==> src/rtl/uart_pkg.sv <==
// rtl/uart_pkg.sv - shared UART types and constants
// Frame-state encoding, parity polarity and legal data-width range shared by TX and RX.
package uart_pkg;

  typedef enum logic [2:0] {
    IDLE   = 3'd0,
    ARMED  = 3'd1,
    START  = 3'd2,
    DATA   = 3'd3,
    PARITY = 3'd4,
    STOP1  = 3'd5,
    STOP2  = 3'd6
  } tx_state_t;

  localparam logic PAR_EVEN = 1'b0;
  localparam logic PAR_ODD  = 1'b1;

  localparam int DW_MIN = 5;
  localparam int DW_MAX = 16;

  // Narrow words are zero-extended by the caller, which leaves the XOR unchanged.
  function automatic logic parity_bit(input logic [DW_MAX-1:0] word, input logic odd);
    return (^word) ^ (odd == PAR_ODD);
  endfunction

endpackage

==> src/rtl/uart_tx_frame_engine_if.sv <==
// rtl/uart_tx_frame_engine_if.sv - word handshake and per-frame config bundle
// The host side drives word plus frame options; the engine returns s_ready.
interface uart_tx_frame_engine_if #(
  parameter int DATA_WIDTH = 8
);

  logic                  s_valid;
  logic                  s_ready;
  logic [DATA_WIDTH-1:0] s_data;
  logic                  par_en;
  logic                  par_odd;
  logic                  stop2;
  logic                  msb_first;

  modport master (
    output s_valid, s_data, par_en, par_odd, stop2, msb_first,
    input  s_ready
  );

  modport slave (
    input  s_valid, s_data, par_en, par_odd, stop2, msb_first,
    output s_ready
  );

endinterface

==> src/rtl/uart_tx_shifter.sv <==
// rtl/uart_tx_shifter.sv - data-bit shift register with direction select and bit index
// Presents the current and following data bit so the framer can register tx on the same tick.
module uart_tx_shifter
  import uart_pkg::*;
#(
  parameter int DATA_WIDTH = 8
) (
  input  logic                  clk_i,
  input  logic                  rst_ni,
  input  logic                  load_i,
  input  logic                  shift_i,
  input  logic                  msb_first_i,
  input  logic [DATA_WIDTH-1:0] data_i,
  output logic                  head_o,
  output logic                  next_o,
  output logic                  last_o
);

  localparam int CNT_W = $clog2(DATA_WIDTH);
  localparam logic [CNT_W-1:0] LAST_IDX = CNT_W'(DATA_WIDTH - 1);

  logic [DATA_WIDTH-1:0] sr_q, sr_d;
  logic [CNT_W-1:0]      idx_q, idx_d;
  logic                  msb_q, msb_d;

  always_comb begin
    sr_d  = sr_q;
    idx_d = idx_q;
    msb_d = msb_q;
    if (load_i) begin
      sr_d  = data_i;
      idx_d = '0;
      msb_d = msb_first_i;
    end else if (shift_i) begin
      sr_d  = msb_q ? {sr_q[DATA_WIDTH-2:0], 1'b0} : {1'b0, sr_q[DATA_WIDTH-1:1]};
      idx_d = idx_q + 1'b1;
    end
  end

  always_ff @(posedge clk_i or negedge rst_ni) begin
    if (!rst_ni) begin
      sr_q  <= '0;
      idx_q <= '0;
      msb_q <= 1'b0;
    end else begin
      sr_q  <= sr_d;
      idx_q <= idx_d;
      msb_q <= msb_d;
    end
  end

  assign head_o = msb_q ? sr_q[DATA_WIDTH-1] : sr_q[0];
  assign next_o = msb_q ? sr_q[DATA_WIDTH-2] : sr_q[1];
  assign last_o = (idx_q == LAST_IDX);

endmodule

==> src/rtl/uart_tx_frame_engine.sv <==
// rtl/uart_tx_frame_engine.sv - UART transmit framer (start, data, optional parity, 1/2 stop)
// Bits advance only on tick; all frame options are frozen when the word is accepted.
module uart_tx_frame_engine
  import uart_pkg::*;
#(
  parameter int DATA_WIDTH = 8
) (
  input  logic                    clk_i,
  input  logic                    rst_ni,
  input  logic                    tick_i,
  uart_tx_frame_engine_if.slave   s,
  output logic                    tx_o,
  output logic                    busy_o,
  output logic                    done_o
);

  localparam logic [2:0] ST_IDLE   = IDLE;
  localparam logic [2:0] ST_ARMED  = ARMED;
  localparam logic [2:0] ST_START  = START;
  localparam logic [2:0] ST_DATA   = DATA;
  localparam logic [2:0] ST_PARITY = PARITY;
  localparam logic [2:0] ST_STOP1  = STOP1;
  localparam logic [2:0] ST_STOP2  = STOP2;

  if (DATA_WIDTH < DW_MIN || DATA_WIDTH > DW_MAX) begin : g_width_check
    $error("uart_tx_frame_engine: DATA_WIDTH out of range");
  end

  logic [2:0] state_q, state_d;
  logic       tx_q, tx_d;
  logic       busy_q, busy_d;
  logic       done_q, done_d;
  logic       par_en_q, par_en_d;
  logic       stop2_q, stop2_d;
  logic       par_bit_q, par_bit_d;

  logic accept;
  logic shift;
  logic head_bit, next_bit, last_bit;

  assign s.s_ready = (state_q == ST_IDLE);
  assign accept    = (state_q == ST_IDLE) && s.s_valid;

  uart_tx_shifter #(
    .DATA_WIDTH (DATA_WIDTH)
  ) u_shifter (
    .clk_i       (clk_i),
    .rst_ni      (rst_ni),
    .load_i      (accept),
    .shift_i     (shift),
    .msb_first_i (s.msb_first),
    .data_i      (s.s_data),
    .head_o      (head_bit),
    .next_o      (next_bit),
    .last_o      (last_bit)
  );

  always_comb begin
    state_d   = state_q;
    tx_d      = tx_q;
    done_d    = 1'b0;
    par_en_d  = par_en_q;
    stop2_d   = stop2_q;
    par_bit_d = par_bit_q;
    shift     = 1'b0;
    case (state_q)
      ST_IDLE: begin
        tx_d = 1'b1;
        if (accept) begin
          state_d   = ST_ARMED;
          par_en_d  = s.par_en;
          stop2_d   = s.stop2;
          par_bit_d = parity_bit(DW_MAX'(s.s_data), s.par_odd);
        end
      end
      ST_ARMED: if (tick_i) begin
        state_d = ST_START;
        tx_d    = 1'b0;
      end
      ST_START: if (tick_i) begin
        state_d = ST_DATA;
        tx_d    = head_bit;
      end
      // tx is registered, so each tick loads the bit that the coming period carries.
      ST_DATA: if (tick_i) begin
        if (!last_bit) begin
          shift = 1'b1;
          tx_d  = next_bit;
        end else if (par_en_q) begin
          state_d = ST_PARITY;
          tx_d    = par_bit_q;
        end else begin
          state_d = ST_STOP1;
          tx_d    = 1'b1;
        end
      end
      ST_PARITY: if (tick_i) begin
        state_d = ST_STOP1;
        tx_d    = 1'b1;
      end
      ST_STOP1: if (tick_i) begin
        tx_d = 1'b1;
        if (stop2_q) begin
          state_d = ST_STOP2;
        end else begin
          state_d = ST_IDLE;
          done_d  = 1'b1;
        end
      end
      ST_STOP2: if (tick_i) begin
        tx_d    = 1'b1;
        state_d = ST_IDLE;
        done_d  = 1'b1;
      end
      default: begin
        state_d = ST_IDLE;
        tx_d    = 1'b1;
      end
    endcase
    busy_d = (state_d != ST_IDLE);
  end

  always_ff @(posedge clk_i or negedge rst_ni) begin
    if (!rst_ni) begin
      state_q   <= ST_IDLE;
      tx_q      <= 1'b1;
      busy_q    <= 1'b0;
      done_q    <= 1'b0;
      par_en_q  <= 1'b0;
      stop2_q   <= 1'b0;
      par_bit_q <= 1'b0;
    end else begin
      state_q   <= state_d;
      tx_q      <= tx_d;
      busy_q    <= busy_d;
      done_q    <= done_d;
      par_en_q  <= par_en_d;
      stop2_q   <= stop2_d;
      par_bit_q <= par_bit_d;
    end
  end

  assign tx_o   = tx_q;
  assign busy_o = busy_q;
  assign done_o = done_q;

endmodule
==> src/flat_wrapper.sv <==
// flat-port wrapper written by rule: the top's interface ports become plain ports
module uart_tx_frame_engine_flat import uart_pkg::*;
#(
  parameter int DATA_WIDTH = 8
)
  (clk_i, rst_ni, tick_i, tx_o, busy_o, done_o, s_s_valid, s_s_data, s_par_en, s_par_odd, s_stop2, s_msb_first, s_s_ready);
  uart_tx_frame_engine_if #(.DATA_WIDTH(DATA_WIDTH)) s_i ();
  input  logic clk_i;
  input  logic rst_ni;
  input  logic tick_i;
  output logic tx_o;
  output logic busy_o;
  output logic done_o;
  input wire logic [$bits(s_i.s_valid)-1:0] s_s_valid;
  input wire logic [$bits(s_i.s_data)-1:0] s_s_data;
  input wire logic [$bits(s_i.par_en)-1:0] s_par_en;
  input wire logic [$bits(s_i.par_odd)-1:0] s_par_odd;
  input wire logic [$bits(s_i.stop2)-1:0] s_stop2;
  input wire logic [$bits(s_i.msb_first)-1:0] s_msb_first;
  output wire logic [$bits(s_i.s_ready)-1:0] s_s_ready;
  assign s_i.s_valid = s_s_valid;
  assign s_i.s_data = s_s_data;
  assign s_i.par_en = s_par_en;
  assign s_i.par_odd = s_par_odd;
  assign s_i.stop2 = s_stop2;
  assign s_i.msb_first = s_msb_first;
  assign s_s_ready = s_i.s_ready;
  uart_tx_frame_engine #(.DATA_WIDTH(DATA_WIDTH)) u_core (.clk_i(clk_i), .rst_ni(rst_ni), .tick_i(tick_i), .s(s_i), .tx_o(tx_o), .busy_o(busy_o), .done_o(done_o));
endmodule
==> config.mk <==
export PLATFORM = asap7
export DESIGN_NAME = uart_tx_frame_engine_flat
export DESIGN_NICKNAME = d
export VERILOG_FILES = /design/src/rtl/uart_pkg.sv /design/src/rtl/uart_tx_frame_engine_if.sv /design/src/rtl/uart_tx_shifter.sv /design/src/rtl/uart_tx_frame_engine.sv /design/src/flat_wrapper.sv
export SDC_FILE = /design/constraint.sdc
export NUM_CORES = 1
export LEC_CHECK = 0
export BUFFER_PORTS_ARGS = -buffer_cell BUFx2_ASAP7_75t_R
export CORE_UTILIZATION = 35
export CORNER = BC
export CTS_CLUSTER_SIZE = 14
export DETAILED_ROUTE_END_ITERATION = 16
export SLEW_MARGIN = 25
export SYNTH_ARGS = -nofsm -noshare
export SYNTH_HDL_FRONTEND = slang
export SYNTH_SLANG_ARGS = --single-unit
==> constraint.sdc <==
# times in ps, capacitances in fF
create_clock -name clk_i -period 240 [get_ports clk_i]
set_input_delay 72 -clock clk_i [delete_from_list [all_inputs] [get_ports clk_i]]
set_output_delay 72 -clock clk_i [all_outputs]
set_load 5 [all_outputs]
==> asap7_excerpts/config.mk <==
# Some lines of asap7/config.mk
# A value set with ?= is a default, which the design's own settings replace.
export DONT_USE_CELLS          = *x1p*_ASAP7* *xp*_ASAP7*
export DONT_USE_CELLS          += SDF* ICG*
export IO_PLACER_H             ?= M4
export IO_PLACER_V             ?= M5
export PLACE_DENSITY ?= 0.60
export MIN_ROUTING_LAYER       ?= M2
export MIN_CLK_ROUTING_LAYER   ?= M4
export MAX_ROUTING_LAYER       ?= M7
==> asap7_excerpts/tech.lef <==
# Some lines of asap7/lef/asap7_tech_1x_201209.lef
LAYER M1
  TYPE ROUTING ;
  DIRECTION VERTICAL ;
  PITCH 0.036 ;
  WIDTH 0.018 ;
END M1
LAYER M2
  TYPE ROUTING ;
  DIRECTION HORIZONTAL ;
  WIDTH 0.018 ;
  PITCH 0.045 0.036 ;
END M2
LAYER M3
  TYPE ROUTING ;
  DIRECTION VERTICAL ;
  PITCH 0.036 ;
  WIDTH 0.018 ;
END M3
LAYER M4
  TYPE ROUTING ;
  DIRECTION HORIZONTAL ;
  PITCH 0.048 ;
  WIDTH 0.024 ;
END M4
LAYER M5
  TYPE ROUTING ;
  DIRECTION VERTICAL ;
  PITCH 0.048 ;
  WIDTH 0.024 ;
END M5
LAYER M6
  TYPE ROUTING ;
  DIRECTION HORIZONTAL ;
  PITCH 0.064 ;
  WIDTH 0.032 ;
END M6
LAYER M7
  TYPE ROUTING ;
  DIRECTION VERTICAL ;
  PITCH 0.064 ;
  WIDTH 0.032 ;
  TYPE ROUTING ;
  DIRECTION VERTICAL ;
END M7
# Some lines of asap7/lef/asap7sc7p5t_28_R_1x_220121a.lef
SITE asap7sc7p5t
  CLASS CORE ;
  SIZE 0.054 BY 0.270 ;
END asap7sc7p5t
==> asap7_excerpts/setRC.tcl <==
# Some lines of asap7/setRC.tcl
# kohm/um and fF/um, for estimates until the routed wires are extracted.
set_layer_rc -layer M2 -resistance 4.62311E-02 -capacitance 1.84542E-01
set_layer_rc -layer M3 -resistance 3.63251E-02 -capacitance 1.53955E-01
set_layer_rc -layer M4 -resistance 2.03083E-02 -capacitance 1.89434E-01
set_layer_rc -layer M5 -resistance 1.93005E-02 -capacitance 1.71593E-01
set_layer_rc -layer M6 -resistance 1.18619E-02 -capacitance 1.76146E-01
set_layer_rc -layer M7 -resistance 1.25311E-02 -capacitance 1.47030E-01
set_wire_rc -signal -resistance 3.23151E-02 -capacitance 1.73323E-01
set_wire_rc -clock -resistance 5.13971E-02 -capacitance 1.44549E-01
==> asap7_excerpts/cells.lib <==
/* Parts of the Liberty data used for synthesis and timing (excerpt, values as in the source). It
   holds, for a selection of cell families, the type with the most total area after synthesis. It
   also covers part of the worst setup path after layout. Some of that path's arcs have their delay
   table, with only the index points near the path's slews and loads. Units and nominal conditions,
   the same in each file, are given once. Everything else is left out. */
/* asap7/lib/NLDM/asap7sc7p5t_AO_RVT_FF_nldm_211120.lib.gz */
library (asap7sc7p5t_AO_RVT_FF_nldm_211120) {
  delay_model : table_lookup;
  capacitive_load_unit (1,ff);
  leakage_power_unit : "1pW";
  time_unit : "1ps";
  voltage_unit : "1V";
  nom_temperature : 0;
  nom_voltage : 0.77;
  operating_conditions (PVT_0P77V_0C) {
    process : 1;
    temperature : 0;
    voltage : 0.77;
  }
  cell (AO21x1_ASAP7_75t_R) {
    area : 0.08748;
    leakage_power () {
      value : 82.0151;
    }
    pin (Y) {
      direction : output;
      function : "(A1 * A2) + (B)";
      max_capacitance : 46.08;
    }
    pin (A1) {
      direction : input;
      capacitance : 0.620008;
      rise_capacitance : 0.620008;
      fall_capacitance : 0.611597;
    }
    pin (A2) {
      direction : input;
      capacitance : 0.634173;
      rise_capacitance : 0.634173;
      fall_capacitance : 0.634001;
    }
    pin (B) {
      direction : input;
      capacitance : 0.634463;
      rise_capacitance : 0.626818;
      fall_capacitance : 0.634463;
    }
  }
}
/* asap7/lib/NLDM/asap7sc7p5t_INVBUF_RVT_FF_nldm_220122.lib.gz */
library (asap7sc7p5t_INVBUF_RVT_FF_nldm_211120) {
  lu_table_template (delay_template_7x7_x1) {
    variable_1 : input_net_transition;
    variable_2 : total_output_net_capacitance;
  }
  cell (BUFx2_ASAP7_75t_R) {
    area : 0.0729;
    pin (Y) {
      direction : output;
      function : "A";
      max_capacitance : 92.16;
      timing () {
        related_pin : "A";
        timing_sense : positive_unate;
        timing_type : combinational;
        cell_rise (delay_template_7x7_x1) {
          index_1 ("10, 20");
          index_2 ("2.88, 5.76");
          values ( \
            "16.6819, 20.7855", \
            "19.4002, 23.4934" \
          );
        }
      }
    }
    pin (A) {
      direction : input;
      capacitance : 0.577042;
      rise_capacitance : 0.577042;
      fall_capacitance : 0.576706;
    }
  }
  cell (INVx1_ASAP7_75t_R) {
    area : 0.04374;
    leakage_power () {
      value : 32.6162;
    }
    pin (Y) {
      direction : output;
      function : "!A";
      max_capacitance : 46.08;
    }
    pin (A) {
      direction : input;
      capacitance : 0.683716;
      rise_capacitance : 0.683678;
      fall_capacitance : 0.683716;
    }
  }
}
/* asap7/lib/NLDM/asap7sc7p5t_SIMPLE_RVT_FF_nldm_211120.lib.gz */
library (asap7sc7p5t_SIMPLE_RVT_FF_nldm_250407) {
  lu_table_template (delay_template_7x7) {
    variable_1 : input_net_transition;
    variable_2 : total_output_net_capacitance;
  }
  cell (AND3x1_ASAP7_75t_R) {
    area : 0.08748;
    pin (Y) {
      direction : output;
      function : "(A * B * C)";
      max_capacitance : 46.08;
      timing () {
        related_pin : "C";
        timing_sense : positive_unate;
        timing_type : combinational;
        cell_rise (delay_template_7x7) {
          index_1 ("20, 40, 80, 160");
          index_2 ("1.44, 2.88, 5.76");
          values ( \
            "21.6116, 26.0782, 34.0846", \
            "23.4116, 27.9541, 36.0842", \
            "26.1564, 30.7353, 38.9204", \
            "29.9648, 34.7576, 43.1155" \
          );
        }
      }
    }
    pin (A) {
      direction : input;
      capacitance : 0.653322;
      rise_capacitance : 0.652422;
      fall_capacitance : 0.653322;
    }
    pin (B) {
      direction : input;
      capacitance : 0.612447;
      rise_capacitance : 0.612447;
      fall_capacitance : 0.601276;
    }
    pin (C) {
      direction : input;
      capacitance : 0.645417;
      rise_capacitance : 0.645417;
      fall_capacitance : 0.633478;
    }
  }
  cell (XNOR2x2_ASAP7_75t_R) {
    area : 0.16038;
    cell_leakage_power : 154.365;
    leakage_power () {
      value : 154.365;
    }
    pin (Y) {
      direction : output;
      function : "(A * B) + (!A * !B)";
      max_capacitance : 92.16;
    }
    pin (A) {
      direction : input;
      capacitance : 1.08224;
      rise_capacitance : 1.07583;
      fall_capacitance : 1.08224;
    }
    pin (B) {
      direction : input;
      capacitance : 1.01434;
      rise_capacitance : 1.01434;
      fall_capacitance : 0.918217;
    }
  }
}
/* asap7/lib/NLDM/asap7sc7p5t_SEQ_RVT_FF_nldm_220123.lib */
library (asap7sc7p5t_SEQ_RVT_FF_nldm_220123) {
  lu_table_template (delay_template_7x7) {
    variable_1 : input_net_transition;
    variable_2 : total_output_net_capacitance;
  }
  cell (DFFASRHQNx1_ASAP7_75t_R) {
    area : 0.37908;
    leakage_power () {
      value : 190.671;
    }
    pin (QN) {
      direction : output;
      function : "IQN";
      max_capacitance : 46.08;
      timing () {
        related_pin : "CLK";
        timing_sense : non_unate;
        timing_type : rising_edge;
        cell_rise (delay_template_7x7) {
          index_1 ("20, 40");
          index_2 ("5.76, 11.52, 23.04");
          values ( \
            "60.2201, 76.7139, 107.432", \
            "64.1477, 80.6348, 111.372" \
          );
        }
      }
    }
    pin (CLK) {
      direction : input;
      capacitance : 0.503152;
      rise_capacitance : 0.503152;
      fall_capacitance : 0.502958;
    }
    pin (D) {
      direction : input;
      capacitance : 0.623429;
      rise_capacitance : 0.623429;
      fall_capacitance : 0.620511;
    }
    pin (RESETN) {
      direction : input;
      capacitance : 0.802909;
      rise_capacitance : 0.802909;
      fall_capacitance : 0.800303;
    }
    pin (SETN) {
      direction : input;
      capacitance : 1.16446;
      rise_capacitance : 1.16211;
      fall_capacitance : 1.16446;
    }
    ff (IQN,IQNN) {
      clear : "!SETN";
      clocked_on : "CLK";
      next_state : "!D";
      preset : "!RESETN";
    }
  }
}
==> The excerpt's cells in the synthesized netlist <==
{ "synth_cell_usage": {"columns": ["cell", "n", "area_um2"], "rows": [
  ["DFFASRHQNx1", 21, 7.961],
  ["AO21x1", 15, 1.312],
  ["XNOR2x2", 6, 0.962],
  ["INVx1", 20, 0.875],
  ["AND3x1", 5, 0.437],
  ["BUFx2", 4, 0.292],
  ["types not in the excerpt (23)", 66, 7.480],
  ["all cells", 137, 19.318]
]} }

==> Slew, load and delay along the final worst setup path <==
Loads are pin plus wire capacitance. Wire resistance can move a delay away from a plain table lookup.
{ "layout_path_start": {"path_type": "register to output", "launch_clk_at_ps": 35.7} }
{ "layout_arcs": {"columns": ["cell", "arc", "edges", "input_wire_delay_ps", "input_transition_ps", "fanout", "load_fF", "arc_delay_ps"], "rows": [
  ["DFFASRHQNx1", "CLK->QN", "rise->rise", 0.0, 29.0, 9, 9.19, 70.5],
  ["AND3x1", "C->Y", "rise->rise", 2.7, 67.6, 2, 1.47, 25.4],
  ["BUFx2", "A->Y", "rise->rise", 0.1, 14.4, 1, 5.12, 20.8]
]} }
{ "layout_path_end": {"t_arrival_ps": 155.6, "required_time_ps": 168.0, "path_slack_ps": 12.4} }

==> metrics <==
Rel. slew slack 0.771; final net count about 190; synth warn 1; worst path required time roughly 170 ps; hold buffers post-CTS 0; Setup TNS 0 ps; adder-cell area share of the yosys netlist 0; Comb pwr share 0.518; share of cells above drive strength 1 0.397; Critical Path Start Type flip-flop; vias in the first global route 1,327; largest family of logic cells by synthesized area compound AO/OA/AOI/OAI gates; CTS tree built; Final period util 0.948; Gates resized, CTS repair 0; Global Route Usage Sum 0.0524; simple-gate share of the synthesized area 0.188; leakage 0.0114 µW; sequential element share of the synthesized area 0.412; Clock power frac 0.114; Net Sw Power 298 µW; antenna cells 0; #FFs+latches synth 21; Skew-Pair Late Insertion Delay 36 ps; Distinct cells, synth 29; antenna viol nets, final 0; critical path data arrival time 156 ps; Die W around 9.4 µm; GP Congestion a little over 0.5; status finished, final reports clean; DP Wirelength 270 µm; Hold Violations, Final 0; routed length per instance 1.53 µm; Max Root-Sink Buffers 2; total number of vias 1,318; most common cell in the netlist DFFASRHQNx1; Peak Freq 4.39 GHz; switch share 0.382; Synth area leader DFFASRHQNx1; Initial Util 0.358; I/O pin cnt 20; Compound-Gate Fraction of Synth Area 0.226; Residual DRC 0; final WL ~350 µm; sequential share of power 0.369; number of flip-flops in the largest register 8; Multi-input gate area 9.62 µm²; First DRT Iteration DRCs 35; Critical Path End Type output port; minimum clock period roughly 230 ps; Hold/Removal Path Class in2async; # placed instances 224; Regs by FF count u_core.u_shifter.sr_q: 8 flops, u_core.state_q: 3 flops, u_core.u_shifter.idx_q: 3 flops; largest fanout on the critical path 9; Crit Path Class reg2out; Die ar. between 80 and 90 µm²; IR drop worst, VDD 6.32 mV; First-pass DRT Iterations 5; ys flop type DFFASRHQNx1; largest cells by area after synthesis DFFASRHQNx1 (41%), AO21x1 (6.8%), AO221x2 (5.0%); Layout area overhead 19.5%; CTS Root Cell BUFx2; Rows 27; Top reg by flops u_core.u_shifter.sr_q; Core ar. 53.9 µm²; first-pass GRT wire length 589 µm; synth cell count leaders DFFASRHQNx1 (21), INVx1 (20), AO21x1 (15); max-cap viol count 0; sequential cell area 7.96 µm²; pin count of the biggest net entering global routing 22; CTS Buf Count 3; Setup Viol. Count Final 0; Slew Limit Fails 0; Int Power 482 µW; Synth top area share 0.412; Worst Max-Slew Pin Slew 73.4 ps; RSZ-0062 raised after global routing no; htree depth 1; xor/xnor share of the synthesized area 0.0838; setup bufs post-CTS 0; CTS Sinks 21; synthesized area 19.3 µm²; synthesized instance count 137; global route total overflow 0; power density of the placed cells roughly 34,000 nW/µm²; Clock transition at path regs 29 ps; Clock Skew 3.53 ps; Die Span Y around 9.4 µm; vias per cell 5.78; syn avg cell area 0.141 µm²; Post-synth ARST share 1.00; fillers 284; Non-Filler Instances 228; Buffers on Ports 19
## power groups by stage
stage	registers (µW)	clock network (µW)	logic, µW
6_report	288	88.6	404
5_1_grt	293	92.9	422
3_5_place_dp	291	0	404
2_1_floorplan	261	0	392
4_1_cts	288	90.3	404
3_3_place_gp	290	0	398
## layer usage
metal,part of all wire,routed length (µm),GRT usage,vias to the layer above
M7,0,0,0,-
M6,0,0,0,0
M5,0.023,8,0.0127,0
M4,0.095,33,0.0224,11
M3,0.52,181,0.109,80
M2,0.36,125,0.109,716
M1,-,-,-,511
## area by class of cell
type	count	area share
multi-input combinational	85	0.417
sequential	21	0.345
tap	54	0.0682
timing repair buffer	21	0.0676
inverter	22	0.0430
tie	21	0.0398
clock buffer	4	0.0196
## critical path: stages, from the launching register on
cell and delay, ps:
DFFASRHQNx1 71, AND3x1 25, BUFx2 21
## cell families (layout without fill, tap and decap cells)
kind of cell / Yosys count / in the layout
AOI/OAI and AO/OA: 38 / 38
and+or+nand+nor: 37 / 37
buffers and inverters: 30 / 47
DFF: 21 / 21
xor gates and xnor gates: 10 / 10
other: 1 / 21
## layout by cell type (no fill, tap or decap)
cell / instances
AND4x2: 1
OR3x2: 1
NAND2x1: 7
DFFASRHQNx1: 21
AO221x1: 4
OR3x4: 2
NOR2x2: 2
BUFx2: 22
BUFx12: 1
TIEHIx1: 21
NOR2x1: 7
XNOR2x2: 6
OA21x2: 4
AND3x1: 5
AO21x1: 15
INVx1: 20
XNOR2x1: 1
BUFx3: 2
AND2x2: 4
AO221x2: 6
NOR3x1: 1
OR2x2: 5
INVx2: 2
AND4x1: 1
AOI211x1: 1
OA211x2: 7
XOR2x2: 3
NAND2x2: 1
AO32x1: 1
## through the flow
stage / hold slack, ps / worst slack (ps) / instance area (µm²) / utilization / power, µW
after detailed placement: 48.6 / 33.9 / 22.6 / 0.420 / 695
final: 39.6 / 12.4 / 23.1 / 0.428 / 780
after floorplan: 46.2 / 51.1 / 20.2 / - / 654
after global placement: 49.3 / 35.6 / 22.6 / 0.420 / 688
after CTS: 40.7 / 12.2 / 23.1 / 0.428 / 782
after global routing: 41.0 / 7.22 / 23.1 / 0.428 / 808
## final timing paths
kind / from / to / slack [ps] / depth (start not counted)
setup / recovery: u_core.state_q[1] / s_s_ready / 12 / 2
max in group asynchronous: rst_ni / u_core.tx_o / 166 / 1
hold reg to reg: u_core.u_shifter.idx_q[2] / u_core.u_shifter.idx_q[2] / 51 / 2
hold / removal: rst_ni / u_core.done_o / 40 / 1
min in group clk_i: s_par_en / u_core.par_en_q / 46 / 2
setup reg to reg: u_core.state_q[1] / u_core.u_shifter.sr_q[0] / 32 / 5
Power figures use the tool's default switching activity.
